This design was run with a modified .lib file in place of the original IHP SG13G2 PDK's. Gate delays, capacitances and power were changed (see the excerpt below), so these are not the results of the original IHP SG13G2. The PDK's .lef, .gds and wire RC files are unchanged.

==> config.mk <==
export PLATFORM = ihp-sg13g2
export DESIGN_NAME = memcopy_sequencer
export DESIGN_NICKNAME = d
export VERILOG_FILES = /design/src/rtl/memcopy_pkg.sv /design/src/rtl/memcopy_sequencer.sv
export SDC_FILE = /design/constraint.sdc
export NUM_CORES = 1
export LEC_CHECK = 0
export BUFFER_PORTS_ARGS = -buffer_cell sg13g2_buf_1
export CORE_ASPECT_RATIO = 0.6
export CORE_MARGIN = 20
export CORE_UTILIZATION = 46
export CTS_CLUSTER_SIZE = 7
export DETAILED_ROUTE_END_ITERATION = 10
export LIB_FILES = /design/modified/sg13g2_stdcell_typ_1p20V_25C.lib
export PLACE_DENSITY = 0.72
export SLEW_MARGIN = 20
export SYNTH_ARGS = -nofsm -noshare
export SYNTH_HDL_FRONTEND = slang
export SYNTH_SLANG_ARGS = --single-unit
==> constraint.sdc <==
create_clock -name clk -period 1.4 [get_ports clk]
set_input_delay 0.21 -clock clk [delete_from_list [all_inputs] [get_ports clk]]
set_output_delay 0.21 -clock clk [all_outputs]
set_load 0.005 [all_outputs]
==> src/rtl/memcopy_pkg.sv <==
// memcopy_pkg
// Shared definitions for the memcopy instruction engine: the sequencer state
// encoding, the word size in bytes and the custom opcode that the decoder
// matches to raise the memcopy control bit.
// No ports (package).
package memcopy_pkg;

  typedef enum logic [1:0] {
    MC_IDLE,
    MC_READ,
    MC_WRITE,
    MC_DONE
  } mc_state_t;

  localparam int         WORD_BYTES  = 4;
  localparam logic [6:0] OPC_MEMCOPY = 7'b1111111;

endpackage

==> src/rtl/memcopy_sequencer.sv <==
// memcopy_sequencer
// Multi-cycle engine for the memcopy instruction. Copies len words from
// src_addr to dst_addr through the single-port data memory, alternating one
// read cycle and one write cycle per word, lowest address first. The pipeline
// is stalled from the decode cycle until the last write; done pulses the
// cycle after that, when the pipeline is allowed to advance.
//
// Ports:
//   clk, reset           clock (rising edge), synchronous active-high reset
//   memcopy              decoder control bit, high while memcopy is in decode
//   src_addr, dst_addr   word-aligned byte addresses, latched on start
//   len                  number of words to copy, latched on start
//   mem_rdata            memory read data, valid the cycle after mem_read
//   mem_addr, mem_read,
//   mem_write, mem_wdata data-memory port, owned by this block while stall=1
//   stall                freezes PC and decode
//   done                 one-cycle completion pulse
//   error                one-cycle bounds-violation pulse (with done)
//
// Optional feature: define MEMCOPY_BOUNDS_CHECK_EN to reject copies whose
// source or destination range runs past MEM_BYTES. Without it, error is 0 and
// addresses simply wrap modulo 2**ADDR_W.
module memcopy_sequencer
  import memcopy_pkg::*;
#(
  parameter int ADDR_W    = 32,
  parameter int DATA_W    = 32,
  parameter int LEN_W     = 8,
  parameter int MEM_BYTES = 4096
) (
  input  logic              clk,
  input  logic              reset,
  input  logic              memcopy,
  input  logic [ADDR_W-1:0] src_addr,
  input  logic [ADDR_W-1:0] dst_addr,
  input  logic [LEN_W-1:0]  len,
  input  logic [DATA_W-1:0] mem_rdata,
  output logic [ADDR_W-1:0] mem_addr,
  output logic              mem_read,
  output logic              mem_write,
  output logic [DATA_W-1:0] mem_wdata,
  output logic              stall,
  output logic              done,
  output logic              error
);

  localparam int STRIDE = DATA_W / 8;

  mc_state_t         state_q, state_d;
  logic [ADDR_W-1:0] src_q, src_d;
  logic [ADDR_W-1:0] dst_q, dst_d;
  logic [LEN_W-1:0]  len_q, len_d;
  logic [LEN_W-1:0]  idx_q, idx_d;
  logic [ADDR_W-1:0] word_off;
  logic              start_oob;

  // Byte offset of the current word; wraps modulo the address width.
  assign word_off = ADDR_W'(idx_q) * ADDR_W'(STRIDE);

`ifdef MEMCOPY_BOUNDS_CHECK_EN
  logic              err_q, err_d;
  logic [ADDR_W:0]   span;
  logic [ADDR_W:0]   src_end;
  logic [ADDR_W:0]   dst_end;

  // The end addresses get one extra bit so a range that wraps past the top of
  // the address space is still seen as out of bounds.
  assign span      = (ADDR_W+1)'(len) * (ADDR_W+1)'(STRIDE);
  assign src_end   = {1'b0, src_addr} + span;
  assign dst_end   = {1'b0, dst_addr} + span;
  assign start_oob = (src_end > (ADDR_W+1)'(MEM_BYTES)) ||
                     (dst_end > (ADDR_W+1)'(MEM_BYTES));
  assign error     = (state_q == MC_DONE) && err_q;
`else
  logic unused_mem_bytes;

  // MEM_BYTES only sizes the bounds check, which is absent in this build.
  assign unused_mem_bytes = (MEM_BYTES != 0);
  assign start_oob        = 1'b0;
  assign error            = 1'b0;
`endif

  // State and operand registers; reset puts the engine back in IDLE at once,
  // abandoning any copy in flight without a done pulse.
  always_ff @(posedge clk) begin
    if (reset) begin
      state_q <= MC_IDLE;
      src_q   <= '0;
      dst_q   <= '0;
      len_q   <= '0;
      idx_q   <= '0;
`ifdef MEMCOPY_BOUNDS_CHECK_EN
      err_q   <= 1'b0;
`endif
    end else begin
      state_q <= state_d;
      src_q   <= src_d;
      dst_q   <= dst_d;
      len_q   <= len_d;
      idx_q   <= idx_d;
`ifdef MEMCOPY_BOUNDS_CHECK_EN
      err_q   <= err_d;
`endif
    end
  end

  // Next-state and memory-port control. Stall in IDLE follows memcopy
  // combinationally so the instruction is frozen in its decode cycle. DONE
  // ignores memcopy: the pipeline advances there, and the still-asserted
  // control bit of the finished instruction must not start a second copy.
  always_comb begin
    state_d   = state_q;
    src_d     = src_q;
    dst_d     = dst_q;
    len_d     = len_q;
    idx_d     = idx_q;
    mem_addr  = '0;
    mem_read  = 1'b0;
    mem_write = 1'b0;
    mem_wdata = '0;
    stall     = 1'b0;
    done      = 1'b0;
`ifdef MEMCOPY_BOUNDS_CHECK_EN
    err_d     = err_q;
`endif
    unique case (state_q)
      MC_IDLE: begin
        stall = memcopy;
        if (memcopy) begin
          src_d = src_addr;
          dst_d = dst_addr;
          len_d = len;
          idx_d = '0;
`ifdef MEMCOPY_BOUNDS_CHECK_EN
          err_d = start_oob;
`endif
          if ((len == '0) || start_oob) begin
            state_d = MC_DONE;
          end else begin
            state_d = MC_READ;
          end
        end
      end
      MC_READ: begin
        stall    = 1'b1;
        mem_read = 1'b1;
        mem_addr = src_q + word_off;
        state_d  = MC_WRITE;
      end
      MC_WRITE: begin
        stall     = 1'b1;
        mem_write = 1'b1;
        mem_addr  = dst_q + word_off;
        mem_wdata = mem_rdata;
        idx_d     = idx_q + LEN_W'(1);
        if ((idx_q + LEN_W'(1)) == len_q) begin
          state_d = MC_DONE;
        end else begin
          state_d = MC_READ;
        end
      end
      MC_DONE: begin
        done    = 1'b1;
        state_d = MC_IDLE;
`ifdef MEMCOPY_BOUNDS_CHECK_EN
        err_d   = 1'b0;
`endif
      end
      default: begin
        state_d = MC_IDLE;
      end
    endcase
  end

endmodule

==> ihp-sg13g2_excerpts/config.mk <==
# From ihp-sg13g2/config.mk (excerpt)
# A value set with ?= is a default, which the design's own settings replace.
export DONT_USE_CELLS += \
sg13g2_lgcp_1 \
sg13g2_sighold \
sg13g2_slgcp_1 \
sg13g2_dfrbp_2
export CORE_MARGIN ?= 17.5
export PLACE_DENSITY ?= 0.65
export MIN_ROUTING_LAYER    ?= Metal2
export MAX_ROUTING_LAYER    ?= Metal5
==> ihp-sg13g2_excerpts/tech.lef <==
# From ihp-sg13g2/lef/sg13g2_tech.lef (excerpt)
LAYER Metal1
  TYPE ROUTING ;
  DIRECTION HORIZONTAL ;
  PITCH 0.42 ;
  WIDTH 0.16 ;
END Metal1
LAYER Metal2
  TYPE ROUTING ;
  DIRECTION VERTICAL ;
  PITCH 0.48 ;
  WIDTH 0.20 ;
END Metal2
LAYER Metal3
  TYPE ROUTING ;
  DIRECTION HORIZONTAL ;
  PITCH 0.42 ;
  WIDTH 0.20 ;
END Metal3
LAYER Metal4
  TYPE ROUTING ;
  DIRECTION VERTICAL ;
  PITCH 0.48 ;
  WIDTH 0.20 ;
END Metal4
LAYER Metal5
  TYPE ROUTING ;
  DIRECTION HORIZONTAL ;
  PITCH 0.42 ;
  WIDTH 0.20 ;
END Metal5
# From ihp-sg13g2/lef/sg13g2_stdcell.lef (excerpt)
SITE CoreSite
  CLASS CORE ;
  SIZE 0.48 BY 3.78 ;
END CoreSite
==> ihp-sg13g2_excerpts/setRC.tcl <==
# From ihp-sg13g2/setRC.tcl (excerpt)
# kohm/um and pF/um, for estimates until the routed wires are extracted.
set_layer_rc -layer Metal2 -resistance 2.53519E-03 -capacitance 1.69121E-04
set_layer_rc -layer Metal3 -resistance 1.54329E-03 -capacitance 1.82832E-04
set_layer_rc -layer Metal4 -resistance 6.31424E-04 -capacitance 1.66454E-04
set_layer_rc -layer Metal5 -resistance 6.84051E-04 -capacitance 8.57431E-05
set_wire_rc -signal -resistance 2.07259E-03 -capacitance 1.73072E-04
set_wire_rc -clock -resistance 2.48603E-03 -capacitance 1.44812E-04
==> ihp-sg13g2_excerpts/modified/cells.lib <==
/* modified .lib: these are not the original PDK's values */
/* Excerpt of the modified library that the flow read. It holds, for a selection of cell families,
   the type with the most instances after synthesis (run 1). Some cells of the worst setup path
   after synthesis (run 1) are included. Some of that path's arcs have their delay table, with only
   the index points near the path's slews and loads. Of an arc's conditions, only those that set its
   delay on the path are kept. The other tables are samples, cut to their first index points.
   Everything else is left out. */
/* /design/modified/sg13g2_stdcell_typ_1p20V_25C.lib (modified) */
library (sg13g2_stdcell_typ_1p20V_25C) {
  delay_model : table_lookup;
  capacitive_load_unit (1,pf);
  leakage_power_unit : "1pW";
  time_unit : "1ns";
  voltage_unit : "1V";
  input_threshold_pct_fall : 50;
  input_threshold_pct_rise : 50;
  nom_voltage : 1.2;
  output_threshold_pct_fall : 50;
  output_threshold_pct_rise : 50;
  slew_lower_threshold_pct_fall : 20;
  slew_lower_threshold_pct_rise : 20;
  slew_upper_threshold_pct_fall : 80;
  slew_upper_threshold_pct_rise : 80;
  power_lut_template (POWER_7x7ds1) {
    variable_1 : input_transition_time;
    variable_2 : total_output_net_capacitance;
  }
  lu_table_template (TIMING_DELAY_7x7ds1) {
    variable_1 : input_net_transition;
    variable_2 : total_output_net_capacitance;
  }
  power_lut_template (passive_POWER_7x1ds1) {
    variable_1 : input_transition_time;
  }
  cell (sg13g2_a21oi_1) {
    area : 9.072;
    cell_leakage_power : 59.528;
    pin (Y) {
      direction : "output";
      function : "!((A1*A2)+B1)";
      max_capacitance : 0.3;
      internal_power () {
        related_pin : "B1";
        rise_power (POWER_7x7ds1) {
          index_1 ("0.0186, 0.0966");
          index_2 ("0.001, 0.0234, 0.039");
          values ( \
            "0.00273393, 0.0032794, 0.00322908", \
            "0.00266146, 0.00297601, 0.00303457" \
          );
        }
      }
    }
    pin (A1) {
      direction : "input";
      capacitance : 0.00250155;
    }
    pin (A2) {
      direction : "input";
      capacitance : 0.00253108;
    }
    pin (B1) {
      direction : "input";
      capacitance : 0.00238898;
    }
  }
  cell (sg13g2_a221oi_1) {
    area : 14.5152;
    pin (Y) {
      direction : "output";
      function : "!((A1*A2)+(B1*B2)+C1)";
      max_capacitance : 0.3;
      timing () {
        related_pin : "C1";
        timing_sense : negative_unate;
        timing_type : combinational;
        when : "(!A1 * !A2 * B1 * !B2)";
        cell_rise (TIMING_DELAY_7x7ds1) {
          index_1 ("0.0186, 0.0966");
          index_2 ("0.001, 0.0234");
          values ( \
            "0.0492767, 0.184587", \
            "0.0722791, 0.210746" \
          );
        }
      }
    }
    pin (A1) {
      direction : "input";
      capacitance : 0.00246224;
    }
    pin (A2) {
      direction : "input";
      capacitance : 0.00249205;
    }
    pin (B1) {
      direction : "input";
      capacitance : 0.00242736;
    }
    pin (B2) {
      direction : "input";
      capacitance : 0.00250709;
    }
    pin (C1) {
      direction : "input";
      capacitance : 0.0023704;
    }
  }
  cell (sg13g2_and2_1) {
    area : 9.072;
    cell_leakage_power : 125.225;
    pin (X) {
      direction : "output";
      function : "(A*B)";
      max_capacitance : 0.3;
    }
    pin (A) {
      direction : "input";
      capacitance : 0.00277139;
    }
    pin (B) {
      direction : "input";
      capacitance : 0.00276437;
    }
  }
  cell (sg13g2_and2_2) {
    area : 10.8864;
    pin (X) {
      direction : "output";
      function : "(A*B)";
      max_capacitance : 0.6;
      timing () {
        related_pin : "A";
        timing_sense : positive_unate;
        timing_type : combinational;
        cell_rise (TIMING_DELAY_7x7ds1) {
          index_1 ("0.0186, 0.0966");
          index_2 ("0.001, 0.0468");
          values ( \
            "0.0689478, 0.134322", \
            "0.0994913, 0.165572" \
          );
        }
      }
    }
    pin (A) {
      direction : "input";
      capacitance : 0.00276712;
    }
    pin (B) {
      direction : "input";
      capacitance : 0.00278301;
    }
  }
  cell (sg13g2_buf_1) {
    area : 7.2576;
    cell_leakage_power : 105.904;
    pin (X) {
      direction : "output";
      function : "A";
      max_capacitance : 0.3;
    }
    pin (A) {
      direction : "input";
      capacitance : 0.00239919;
    }
  }
  cell (sg13g2_buf_4) {
    area : 14.5152;
    pin (X) {
      direction : "output";
      function : "A";
      max_capacitance : 1.2;
      timing () {
        related_pin : "A";
        timing_sense : positive_unate;
        timing_type : combinational;
        cell_rise (TIMING_DELAY_7x7ds1) {
          index_1 ("0.0186, 0.0966, 0.174, 0.3294");
          index_2 ("0.001, 0.0936");
          values ( \
            "0.0637764, 0.131825", \
            "0.101306, 0.170419", \
            "0.127862, 0.199201", \
            "0.167414, 0.243582" \
          );
        }
      }
    }
    pin (A) {
      direction : "input";
      capacitance : 0.00392428;
    }
  }
  cell (sg13g2_dfrbpq_1) {
    area : 48.9888;
    cell_leakage_power : 336.941;
    pin (Q) {
      direction : "output";
      function : "IQ";
      max_capacitance : 0.3;
      timing () {
        related_pin : "CLK";
        timing_sense : non_unate;
        timing_type : rising_edge;
        cell_fall (TIMING_DELAY_7x7ds1) {
          index_1 ("0.0186, 0.0966");
          index_2 ("0.001, 0.0234");
          values ( \
            "0.0879424, 0.119197", \
            "0.10938, 0.140706" \
          );
        }
      }
    }
    pin (CLK) {
      direction : "input";
      capacitance : 0.00268659;
      internal_power () {
        rise_power (passive_POWER_7x1ds1) {
          index_1 ("0.0186, 0.0966");
          values ( \
            "0.00983165, 0.00948784" \
          );
        }
      }
    }
    pin (D) {
      direction : "input";
      capacitance : 0.00137703;
    }
    pin (RESET_B) {
      direction : "input";
      capacitance : 0.00493406;
    }
    ff (IQ,IQN) {
      clear : "RESET_B'";
      clocked_on : "CLK";
      next_state : "D";
    }
  }
  cell (sg13g2_inv_1) {
    area : 5.4432;
    cell_leakage_power : 30.2415;
    pin (Y) {
      direction : "output";
      function : "!(A)";
      max_capacitance : 0.3;
      timing () {
        related_pin : "A";
        timing_sense : negative_unate;
        timing_type : combinational;
        cell_rise (TIMING_DELAY_7x7ds1) {
          index_1 ("0.0186, 0.0966, 0.174");
          index_2 ("0.001, 0.0234");
          values ( \
            "0.0162461, 0.0670686", \
            "0.0314684, 0.100629", \
            "0.0390728, 0.127214" \
          );
        }
      }
    }
    pin (A) {
      direction : "input";
      capacitance : 0.00295347;
    }
  }
  cell (sg13g2_mux2_1) {
    area : 18.144;
    cell_leakage_power : 224.168;
    pin (X) {
      direction : "output";
      function : "(!S*A0)+(S*A1)";
      max_capacitance : 0.3;
      timing () {
        related_pin : "S";
        timing_sense : negative_unate;
        timing_type : combinational;
        when : "(A0 * !A1)";
        cell_rise (TIMING_DELAY_7x7ds1) {
          index_1 ("0.0186, 0.0966");
          index_2 ("0.001, 0.0234, 0.039");
          values ( \
            "0.0855159, 0.136755, 0.16908", \
            "0.110159, 0.161475, 0.19381" \
          );
        }
      }
    }
    pin (A0) {
      direction : "input";
      capacitance : 0.00244688;
    }
    pin (A1) {
      direction : "input";
      capacitance : 0.00253846;
    }
    pin (S) {
      direction : "input";
      capacitance : 0.00444427;
    }
  }
  cell (sg13g2_nand2_1) {
    area : 7.2576;
    cell_leakage_power : 49.5598;
    pin (Y) {
      direction : "output";
      function : "!(A*B)";
      max_capacitance : 0.3;
      internal_power () {
        related_pin : "B";
        rise_power (POWER_7x7ds1) {
          index_1 ("0.0186, 0.0966");
          index_2 ("0.001, 0.0234, 0.039");
          values ( \
            "0.00216751, 0.00233145, 0.00230402", \
            "0.001998, 0.00218019, 0.00218596" \
          );
        }
      }
    }
    pin (A) {
      direction : "input";
      capacitance : 0.00242418;
    }
    pin (B) {
      direction : "input";
      capacitance : 0.00250162;
    }
  }
  cell (sg13g2_nand4_1) {
    area : 10.8864;
    pin (Y) {
      direction : "output";
      function : "!(A*B*C*D)";
      max_capacitance : 0.3;
      timing () {
        related_pin : "D";
        timing_sense : negative_unate;
        timing_type : combinational;
        cell_fall (TIMING_DELAY_7x7ds1) {
          index_1 ("0.0186, 0.0966");
          index_2 ("0.001, 0.0234");
          values ( \
            "0.0547512, 0.172187", \
            "0.071804, 0.19139" \
          );
        }
      }
    }
    pin (A) {
      direction : "input";
      capacitance : 0.00241167;
    }
    pin (B) {
      direction : "input";
      capacitance : 0.00252869;
    }
    pin (C) {
      direction : "input";
      capacitance : 0.00254442;
    }
    pin (D) {
      direction : "input";
      capacitance : 0.00251945;
    }
  }
  cell (sg13g2_nor2_1) {
    area : 7.2576;
    cell_leakage_power : 42.291;
    pin (Y) {
      direction : "output";
      function : "!(A+B)";
      max_capacitance : 0.3;
      timing () {
        related_pin : "A";
        timing_sense : negative_unate;
        timing_type : combinational;
        cell_rise (TIMING_DELAY_7x7ds1) {
          index_1 ("0.0186, 0.0966");
          index_2 ("0.001, 0.0234, 0.039");
          values ( \
            "0.0327194, 0.134875, 0.204903", \
            "0.0511763, 0.159151, 0.229414" \
          );
        }
      }
    }
    pin (A) {
      direction : "input";
      capacitance : 0.0035576;
    }
    pin (B) {
      direction : "input";
      capacitance : 0.0034153;
    }
  }
  cell (sg13g2_o21ai_1) {
    area : 9.072;
    cell_leakage_power : 74.7176;
    pin (Y) {
      direction : "output";
      function : "!((A1+A2)*B1)";
      max_capacitance : 0.3;
      timing () {
        related_pin : "A1";
        timing_sense : negative_unate;
        timing_type : combinational;
        cell_rise (TIMING_DELAY_7x7ds1) {
          index_1 ("0.0186, 0.0966, 0.174");
          index_2 ("0.001, 0.0234, 0.039");
          values ( \
            "0.0487943, 0.163248, 0.241618", \
            "0.0696043, 0.186903, 0.265481", \
            "0.0831353, 0.207148, 0.286013" \
          );
        }
      }
    }
    pin (A1) {
      direction : "input";
      capacitance : 0.00313554;
    }
    pin (A2) {
      direction : "input";
      capacitance : 0.00310676;
    }
    pin (B1) {
      direction : "input";
      capacitance : 0.00298496;
    }
  }
  cell (sg13g2_or3_1) {
    area : 12.7008;
    cell_leakage_power : 106.073;
    pin (X) {
      direction : "output";
      function : "(A+B+C)";
      max_capacitance : 0.3;
      timing () {
        related_pin : "C";
        timing_sense : positive_unate;
        timing_type : combinational;
        cell_fall (TIMING_DELAY_7x7ds1) {
          index_1 ("0.0186, 0.0966, 0.174");
          index_2 ("0.001, 0.0234");
          values ( \
            "0.073216, 0.121784", \
            "0.0918482, 0.140839", \
            "0.106837, 0.156678" \
          );
        }
      }
    }
    pin (A) {
      direction : "input";
      capacitance : 0.00274988;
    }
    pin (B) {
      direction : "input";
      capacitance : 0.00267929;
    }
    pin (C) {
      direction : "input";
      capacitance : 0.00254726;
    }
  }
  cell (sg13g2_tiehi) {
    area : 7.2576;
    cell_leakage_power : 38.3236;
    pin (L_HI) {
      direction : "output";
      function : "1";
    }
  }
  cell (sg13g2_xor2_1) {
    area : 14.5152;
    cell_leakage_power : 131.22;
    pin (X) {
      direction : "output";
      function : "(A^B)";
      max_capacitance : 0.3;
      timing () {
        related_pin : "A";
        timing_sense : non_unate;
        timing_type : combinational;
        cell_rise (TIMING_DELAY_7x7ds1) {
          index_1 ("0.0186, 0.0966");
          index_2 ("0.001, 0.0234, 0.039");
          values ( \
            "0.0405211, 0.13156, 0.193913", \
            "0.0602643, 0.154399, 0.216955" \
          );
        }
      }
    }
    pin (A) {
      direction : "input";
      capacitance : 0.00511329;
    }
    pin (B) {
      direction : "input";
      capacitance : 0.00457069;
    }
  }
}
(results with the modified .lib)
# == Use of the excerpt's cells after synthesis (run 1) ==
# synth_cell_usage
cell,count,total_area_um2
nand2_1,186,1349.9
a21oi_1,90,816.5
dfrbpq_1,82,4017.1
buf_1,52,377.4
and2_1,49,444.5
nor2_1,39,283.0
mux2_1,21,381.0
inv_1,21,114.3
xor2_1,20,290.3
o21ai_1,16,145.2
or3_1,13,165.1
nand4_1,8,87.1
a221oi_1,6,87.1
buf_4,2,29.0
and2_2,1,10.9
tiehi,1,7.3
other types (23),132,1530.4
total,739,10136.1

# == Cell delays on the worst setup path before layout (run 1) ==
# No wires, ideal clock.
# synth_launch
path_kind,register -> output
launch_clock_arrival_ns,0.0000
# synth_arcs
cell,arc,edge_in_out,in_slew_ns,fanout,output_load_pF,cell_delay_ns
dfrbpq_1,CLK -> Q,rise -> fall,0.0000,3,0.0075,0.0919
nand2b_2,A_N -> Y,fall -> fall,0.0189,1,0.0089,0.0676
buf_8,A -> X,fall -> fall,0.0280,7,0.0455,0.0749
buf_16,A -> X,fall -> fall,0.0294,10,0.0424,0.0681
mux2_1,S -> X,fall -> rise,0.0218,2,0.0052,0.0962
and2_2,A -> X,rise -> rise,0.0298,3,0.0076,0.0828
and4_1,C -> X,rise -> rise,0.0294,1,0.0041,0.1269
buf_4,A -> X,rise -> rise,0.0365,7,0.0184,0.0852
nand4_1,D -> Y,rise -> fall,0.0327,1,0.0023,0.0647
a221oi_1,C1 -> Y,fall -> rise,0.0476,1,0.0041,0.0767
buf_4,A -> X,rise -> rise,0.0989,8,0.0246,0.1197
nand3_1,A -> Y,rise -> fall,0.0399,4,0.0097,0.0693
or3_1,C -> X,fall -> fall,0.0703,1,0.0024,0.0886
nand4_1,D -> Y,fall -> rise,0.0214,1,0.0050,0.0312
# synth_capture
arrival_time_ns,1.1438
required_ns,1.1900
path_slack_ns,0.0462

(results with the modified .lib)
==> flow_summary.json, run 1 <==
{
  "diodes": 0,
  "grt_pass1_wl_um": 40300,
  "critPathMaxFanout": 7,
  "fin_area_mm2": 0.0139,
  "drt-wirelength-per-cell_um": 23.6,
  "synth_seq_cells": 82,
  "fmaxAchievable_mhz": 556,
  "place_ws_ps": -175,
  "peakVddDrop_mv": 16.8,
  "switchingPower_mw": 1.22,
  "core_area_mm2": 0.0209,
  "vias_per_cell": 5.27,
  "finalSetupViolCount": 28,
  "metal3_length_um": 12300,
  "die-area_mm2": 0.0359,
  "crit_required_ps": 1190,
  "worst_slack_ps": -399,
  "nNetsFinal": 1209,
  "holdBufCountCts": 0,
  "dp_hpwl_um": 21500,
  "wl_metal4_um": 813,
  "grt_max_degree": 17,
  "clk_latency_ps": 270,
  "final_core_util": 0.662,
  "start_util": 0.484,
  "max-cap-violations": 0,
  "area_growth_pct": 36.8,
  "clkTransAtPathRegs_ps": 30,
  "critPathCaptureType": "output pin",
  "power.share.sequential": 0.399,
  "p_int_mw": 6.38,
  "cts_tree": "done",
  "worst-endpoint-arrival_ps": 1590,
  "placed_cells": 1056,
  "ctsHtreeMaxLevel": 4,
  "grt.overflow.total": 0,
  "clockBufferDepth": 2,
  "leakage_nw": 358,
  "swShare": 0.161,
  "num_rows": 29,
  "yosys_warnings": 1,
  "metal2_length_um": 13300,
  "netlist_top_cells_area": "dfrbpq_1 40%, nand2_1 13%, a21oi_1 8.1%",
  "reg2reg_depth": 8,
  "relSlewSlack": 0.895,
  "power_mw": 7.61,
  "start_kind": "register",
  "final_cells": 1114,
  "portBuffers": 174,
  "r2r_end": "dst_q[6]",
  "worst_pin_slew_ps": 263,
  "num_vias": 5867,
  "final.min_clock_period_ps": 1800,
  "clkSinkCount": 82,
  "die_h_um": 155,
  "hold_depth": 3,
  "dr.first_iter.drc_count": 223,
  "grt_pass1_vias": 6132,
  "routed_wl_um": 26300,
  "comb_power_share": 0.098,
  "gp_congestion": 0.549,
  "ys_seq_area_frac": 0.396,
  "synthCells": 739,
  "firstDrtPassIters": 4,
  "grt_setup_unrepaired": "true",
  "syn_area_mm2": 0.0101,
  "yosys.area.top_type": "dfrbpq_1",
  "post-route-drc-count": 0,
  "hold_viol": 0,
  "rrSetupSlack_ps": 290,
  "drv_fanout": 1,
  "antenna_found_initial": 0,
  "cts_buffers": 17,
  "drtAntennaViolNets": 0,
  "drive_above_1_share": 0.123,
  "placed_cell_area_mm2": 0.0124,
  "violations": "fanout limit, setup timing",
  "ioPinCount": 176,
  "slew_viol_final": 0,
  "avgSynthCellArea_um2": 13.7,
  "period_share": 1.28,
  "cellPowerDensity_mw_per_mm2": 549,
  "status": "finished, violations left",
  "worstHoldEndpoint": "src_q[14]",
  "tapCellCount": 0,
  "gr-usage-all-layers": 0.0976,
  "r2r_start": "state_q[0]",
  "synth.distinct_cells": 39,
  "cts-root-buf": "buf_8",
  "critical_path_class": "register to output pin",
  "yosysTopAreaCellShare": 0.396,
  "hold_class": "primary input to register",
  "clkPwrFrac": 0.503,
  "fp.dieW_um": 232,
  "clock-skew-final_ps": 5.52,
  "hp-start": "src_addr[14]"
}
-- sequential cells by signal, indices dropped and copies added, names as in the netlist --
name and cells:
src_q 32, len_q 8, idx_q 8, dst_q 32, state_q 2
-- cell usage in the layout, fill, tap and decap left out, types with 8 or more instances in the layout --
cell      Yosys  final
buf_8         2     12
and2_1       49     48
dfrbpq_1     82     82
or3_1        13     13
buf_2         3     69
nor2b_1      16     15
xor2_1       20     20
o21ai_1      16     16
tiehi         1     82
xnor2_1      13     13
buf_16        1     16
nand2_1     186    179
nand2_2       1      8
a21oi_1      90     84
nand4_1       8      8
nand3_1      29     29
inv_1        21     20
a22oi_1      24     24
nor2_1       39     33
mux2_1       21     20
buf_1        52    252
-- cell type report --
class	instances	area [µm²]
tie	83	602
multi-input combinational	573	5580
sequential	82	4020
timing repair buffer	323	2660
clock buffer	31	876
inverter	22	127
fill	1148	7080
-- cells in the mapped netlist, drive strengths merged --
master / number
nand2: 187
a21oi: 91
dfrbpq: 82
buf: 60
and2: 50
nor2: 40
nand3: 29
a22oi: 24
inv: 22
mux2: 22
xor2: 20
nor2b: 16
o21ai: 16
or3: 13
xnor2: 13
nor3: 10
nand2b: 8
nand4: 8
a221oi: 6
or2: 4
a21o: 3
mux4: 3
nand3b: 3
nor4: 3
and3: 2
and4: 2
tiehi: 1
tielo: 1
-- power groups by stage --
stage,Combinational (mW),Clock [mW],Sequential (mW)
after detailed placement,0.686,0,3.05
after global routing,0.827,3.95,3.05
after CTS,0.724,3.86,3.03
after floorplan,0.390,0,3.03
final,0.745,3.83,3.03
after global placement,0.677,0,3.05
-- what timing repair did --
item                                   4_1_cts  5_1_grt
pin swaps                                   18       24
gates resized for setup                     47       49
setup buffers                               28       11
endpoints found under the hold margin        0        0
setup endpoints to repair                   58       44
-- logic make-up after synthesis --
logic type / after synthesis / synth area share
xor gates and xnor gates: 33 / 0.0473
DFF: 82 / 0.396
buffers and inverters: 82 / 0.0639
and+or+nand+nor: 375 / 0.306
AOI/OAI and AO/OA: 140 / 0.134
other: 2 / 0.00143
muxes: 25 / 0.0508
-- worst max-delay path by stage --
stage / from / to / cells past startpoint / slack [ps]
floorplan: state_q[0] / mem_addr[31] / 13 / 50
global placement: state_q[0] / mem_addr[31] / 12 / -130
detailed placement: state_q[0] / mem_addr[31] / 13 / -180
CTS: state_q[0] / mem_addr[31] / 12 / -380
global route: state_q[0] / mem_addr[31] / 13 / -520
finish: state_q[0] / mem_addr[31] / 13 / -400
-- worst max-delay path, stage by stage, from the launching register on --
cell      delay (ps)
dfrbpq_1         100
nand2b_2          80
buf_2             80
buf_2             70
mux2_1           110
and2_2            90
and4_1           130
nand4_1           90
a221oi_1         110
buf_4            140
nand3_1          100
nand3_1           50
nand4_1           70
buf_2             90
-- stage by stage --
stage / TNS (ps) / hold WS [ps]
global route: -11440 / 24.9
CTS: -8180 / 27.8
floorplan: 0 / 163
detailed placement: -2200 / 172
global placement: -943 / 170
finish: -8550 / 57.4
-- per-layer routing --
layer / vias up / part of all wire / track usage
Metal2: 2571 / 0.50 / 0.229
Metal3: 116 / 0.47 / 0.167
Metal1: 3180 / - / -
Metal4: 0 / 0.031 / 0.000871
Metal5: - / 0 / 0
Note: power is estimated with default switching activity, not from simulation.
==> run 2, diff against run 1 <==
- ABC_AREA: default -> 1
- PLACE_DENSITY: 0.72 -> 0.74
(results with the modified .lib)
==> flow_summary.json, run 2 <==
{
  "yosys.area.top_type": "dfrbpq_1",
  "muxShareOfSynthArea": 0.0178,
  "final_cell_mix": "293 x buf_1, 150 x inv_1, 104 x o21ai_1",
  "ys.flop_type": "dfrbpq_1",
  "finalSetupViolCount": 25,
  "peakVddDrop_mv": 31.9,
  "synthCells": 710,
  "status": "finished, violations left",
  "ys_seq_area_frac": 0.438,
  "holdBufCountCts": 0,
  "synth_xor_area_frac": 0.0238,
  "clock-skew-final_ps": 8.38,
  "reg2reg_depth": 14,
  "clkSinkCount": 82,
  "r2r_end": "state_q[1]",
  "slew_viol_final": 0,
  "grt.overflow.total": 0,
  "vias_per_cell": 4.79,
  "clk_latency_ps": 270,
  "metal3_length_um": 10800,
  "critPathMaxFanout": 7,
  "finalSetupTns_ps": -9130,
  "worst_pin_slew_ps": 173,
  "die_h_um": 149,
  "synthTopCellsByCount": "156 x inv_1, 104 x o21ai_1, 102 x nand2_1",
  "crit_path_end": "mem_addr[30]",
  "power_mw": 7.88,
  "grt_pass1_vias": 5632,
  "cts_buffers": 17,
  "final_core_util": 0.683,
  "start_util": 0.476,
  "ctsHtreeMaxLevel": 4,
  "dp_hpwl_um": 18800,
  "synth_most_common_cell": "inv_1",
  "post-route-drc-count": 0,
  "worst-endpoint-arrival_ps": 1780,
  "relSlewSlack": 0.931,
  "drtAntennaViolNets": 0,
  "ioPinCount": 176,
  "leakage_nw": 313,
  "drv_fanout": 1,
  "area_growth_pct": 43.6,
  "grt_max_degree": 17,
  "synth_compound_area_frac": 0.198,
  "die-area_mm2": 0.0332,
  "worst_slack_ps": -592,
  "synth_seq_cells": 82,
  "reg_top3": "dst_q: 32 flops, src_q: 32 flops",
  "place_ws_ps": -314,
  "violations": "fanout limit, setup timing",
  "grt_pass1_wl_um": 36100,
  "hold_class": "primary input to register",
  "dr.first_iter.drc_count": 259,
  "synth_simple_gate_area_frac": 0.192,
  "cts_tree": "done",
  "clockBufferDepth": 2,
  "netlist_top_cells_area": "dfrbpq_1 44%, o21ai_1 10%, inv_1 9.3%",
  "yosys_warnings": 1,
  "num_vias": 5384,
  "max-cap-violations": 0,
  "synth_comb_area_leader": "compound AO/OA/AOI/OAI gates",
  "portBuffers": 174,
  "antenna_found_initial": 0,
  "tapCellCount": 0,
  "avgSynthCellArea_um2": 12.9,
  "core_area_mm2": 0.0193,
  "final_common_cell": "buf_1",
  "routed_wl_um": 23200,
  "period_share": 1.42,
  "synth.distinct_cells": 29,
  "diodes": 0,
  "grt_setup_unrepaired": "true",
  "r2r_start": "idx_q[0]",
  "cellPowerDensity_mw_per_mm2": 599,
  "clkTransAtPathRegs_ps": 30,
  "final.min_clock_period_ps": 1990,
  "num_rows": 28,
  "fp.dieW_um": 222,
  "firstDrtPassIters": 4,
  "fin_hold_ws_ps": 46.3,
  "nNetsFinal": 1218,
  "gr-usage-all-layers": 0.0956,
  "fmaxAchievable_mhz": 502,
  "hold_viol": 0,
  "gp_congestion": 0.529,
  "cts-root-buf": "buf_8",
  "rrSetupSlack_ps": 220,
  "critical_path_class": "register to output pin",
  "drive_above_1_share": 0.127,
  "wl_metal4_um": 495,
  "crit_required_ps": 1190,
  "crit_path_start": "state_q[0]",
  "metal2_length_um": 11900,
  "syn_area_mm2": 0.00916,
  "yosysTopAreaCellShare": 0.438,
  "start_kind": "register",
  "drt-wirelength-per-cell_um": 20.6,
  "critPathCaptureType": "output pin"
}
run 2: cell count changes in the layout (fill, tap and decap cells not counted), moves of 15 or more:
| cell | delta |
|---|---|
| o21ai_1 | +88 |
| inv_1 | +130 |
| a22oi_1 | -24 |
| xor2_1 | -17 |
| nand2_2 | +25 |
| nand2_1 | -93 |
| nand2b_1 | +23 |
| buf_1 | +41 |
| nor2b_1 | -15 |
| nor2_1 | -23 |
| and2_1 | -47 |
run 2: final cells by class:
| class | instances | area, µm² |
|---|---|---|
| repair buffers | 341 | 2670 |
| multi-input cells | 429 | 4100 |
| fillers | 1021 | 6100 |
| flip-flops and latches | 82 | 4020 |
| inverters | 157 | 875 |
| clock buffers | 32 | 884 |
| tie cells | 83 | 602 |
run 2: logic make-up (layout without fill, tap and decap cells):
kind of cell,Yosys count,in the layout
buf+inv,197,530
simple gates,207,207
other cells,2,83
flops,82,82
xor+xnor,15,15
compound gates,198,198
mux,9,9
run 2: worst max-delay path: stages, from the launching register on:
cell      delay (ps)
dfrbpq_2         110
inv_4             20
nand2_2           60
buf_8             90
buf_1             60
mux2_1           110
nand2b_1          60
nand2_2           30
nor2_2            40
nand2_2           30
nand3_1           30
nand4_1           90
nor2b_2           50
nand4_1          110
nor2b_2           60
nand4_1          130
nor2b_2          110
buf_1             80
nand4_1           90
a21oi_2           70
buf_2             70
run 2: worst min-delay path by stage:
| stage | cells past startpoint | endpoint | slack, ps | from |
|---|---|---|---|---|
| 2_1_floorplan | 2 | src_q[10] | 160 | src_q[10] |
| 3_3_place_gp | 2 | src_q[10] | 170 | src_q[10] |
| 3_5_place_dp | 2 | src_q[28] | 170 | src_q[28] |
| 4_1_cts | 2 | state_q[0] | 30 | reset |
| 5_1_grt | 2 | state_q[0] | 20 | reset |
| 6_report | 2 | state_q[0] | 50 | reset |
run 2: what timing repair did:
item,4_1_cts,5_1_grt
gates resized for setup,54,35
endpoints found under the setup margin,30,34
pin swaps,15,13
setup buffers,55,14
run 2: through the flow:
stage | instances | area [µm²]
floorplan | 791 | 9770
global placement | 1057 | 11700
detailed placement | 1057 | 11700
CTS | 1140 | 13100
global route | 1124 | 13200
finish | 1124 | 13200
run 2: metal layers:
metal | GRT usage | share of wire
Metal4 | 0.00258 | 0.021
Metal3 | 0.164 | 0.47
Metal2 | 0.223 | 0.51
Metal5 | 0 | 0
run 2: power by group:
group	internal (mW)	switching, mW
combinational	0.477	0.463
sequential	3.04	0.0600
clock	3.03	0.813
==> run 3, diff against run 2 <==
- BUFFER_PORTS_ARGS: -buffer_cell sg13g2_buf_1 -> -buffer_cell sg13g2_buf_2
(results with the modified .lib)
==> flow_summary.json, run 3 (same netlist as run 2, synthesis figures left out) <==
{
  "clkTransAtPathRegs_ps": 30,
  "gr-usage-all-layers": 0.0916,
  "drive_above_1_share": 0.236,
  "clkSinkCount": 82,
  "grt.overflow.total": 0,
  "metal3_length_um": 11200,
  "cellPowerDensity_mw_per_mm2": 604,
  "antenna_found_initial": 0,
  "place_ws_ps": -293,
  "dr.first_iter.drc_count": 216,
  "ctsHtreeMaxLevel": 4,
  "worst_pin_slew_ps": 191,
  "reg2reg_depth": 14,
  "nNetsFinal": 1199,
  "firstDrtPassIters": 6,
  "diodes": 0,
  "grt_setup_unrepaired": "true",
  "peakVddDrop_mv": 11.3,
  "worst-endpoint-arrival_ps": 1730,
  "num_rows": 28,
  "worst_slack_ps": -545,
  "clk_latency_ps": 270,
  "num_vias": 5436,
  "relSlewSlack": 0.924,
  "final_common_cell": "buf_2",
  "tapCellCount": 0,
  "area_growth_pct": 43.6,
  "clockBufferDepth": 2,
  "fmaxAchievable_mhz": 514,
  "gp_congestion": 0.534,
  "leakage_nw": 321,
  "grt_pass1_vias": 5519,
  "post-route-drc-count": 0,
  "portBuffers": 174,
  "ioPinCount": 176,
  "die-area_mm2": 0.0332,
  "finalSetupViolCount": 23,
  "routed_wl_um": 23300,
  "slew_viol_final": 0,
  "vias_per_cell": 4.92,
  "final_core_util": 0.683,
  "final_cell_mix": "197 x buf_2, 154 x inv_1, 133 x buf_1",
  "crit_required_ps": 1190,
  "critical_path_class": "register to output pin",
  "grt_pass1_wl_um": 34600,
  "hold_class": "primary input to register",
  "power_mw": 7.95,
  "status": "finished, violations left",
  "fp.dieW_um": 222,
  "drv_fanout": 1,
  "metal2_length_um": 11800,
  "drtAntennaViolNets": 0,
  "period_share": 1.39,
  "start_util": 0.476,
  "violations": "fanout limit, setup timing",
  "hold_viol": 0,
  "reg_top3": "dst_q: 32 flops, src_q: 32 flops",
  "start_kind": "register",
  "final.min_clock_period_ps": 1940,
  "core_area_mm2": 0.0193,
  "wl_metal4_um": 328,
  "critPathMaxFanout": 5,
  "drt-wirelength-per-cell_um": 21.1,
  "die_h_um": 149,
  "max-cap-violations": 0,
  "hold_depth": 2,
  "cts_buffers": 17,
  "cts_tree": "done",
  "clock-skew-final_ps": 3.79,
  "grt_max_degree": 17,
  "cts-root-buf": "buf_8",
  "dp_hpwl_um": 19100,
  "critPathCaptureType": "output pin"
}
## run 3: critical path, cell delays in order, from the launching register on
cell	delay, ps
dfrbpq_2	110
inv_4	20
nand2_2	70
buf_8	90
o21ai_1	80
nand2_1	60
nand3_1	40
nand3_1	60
nand2_2	30
nand2_2	30
nand3_1	30
nand4_1	110
nor2b_2	60
nand4_1	110
nor2b_2	60
nand4_1	120
nor2b_2	70
buf_2	90
nand4_1	80
a21oi_1	70
buf_2	80
## run 3: path summary, 6_finish.rpt
path               from           end  slack, ps
min               reset    state_q[0]         40
max reg2reg    idx_q[0]    state_q[1]        130
max          state_q[0]  mem_addr[28]       -540
min reg2reg   src_q[31]     src_q[31]        170
## run 3: per-layer routing
metal   part of all wire  vias up  GRT usage
Metal1                 -     2989          -
Metal2              0.51     2363      0.204
Metal3              0.48       84      0.166
Metal4             0.014        0          0
Metal5                 0        -          0
## run 3: cell type report
type	instances	area [µm²]
Clock buffer	32	884
Fill cell	1028	6100
Inverter	157	864
Multi-Input combinational cell	429	4020
Sequential cell	82	4020
Tie cell	83	602
Timing Repair Buffer	322	2770
## run 3: through the flow
stage	TNS [ps]	cell area [µm²]	instances	hold WS, ps
2_1_floorplan	-445	9770	791	159
3_3_place_gp	-1970	12100	1065	166
3_5_place_dp	-2710	12100	1065	168
4_1_cts	-7720	13000	1099	30.7
5_1_grt	-11460	13200	1105	23.7
6_report	-8180	13200	1105	41.8
## run 3: power by group
group	switching, mW	internal [mW]
clock	0.822	3.03
sequential	0.0621	3.04
combinational	0.464	0.537
total	1.35	6.60
## run 3: repair_timing
item                       in CTS  in global routing
resized for setup               7                 14
setup buffers                   2                  7
setup endpoints to repair      23                 34
hold buffers                    0                  0
pin swaps                       1                 11
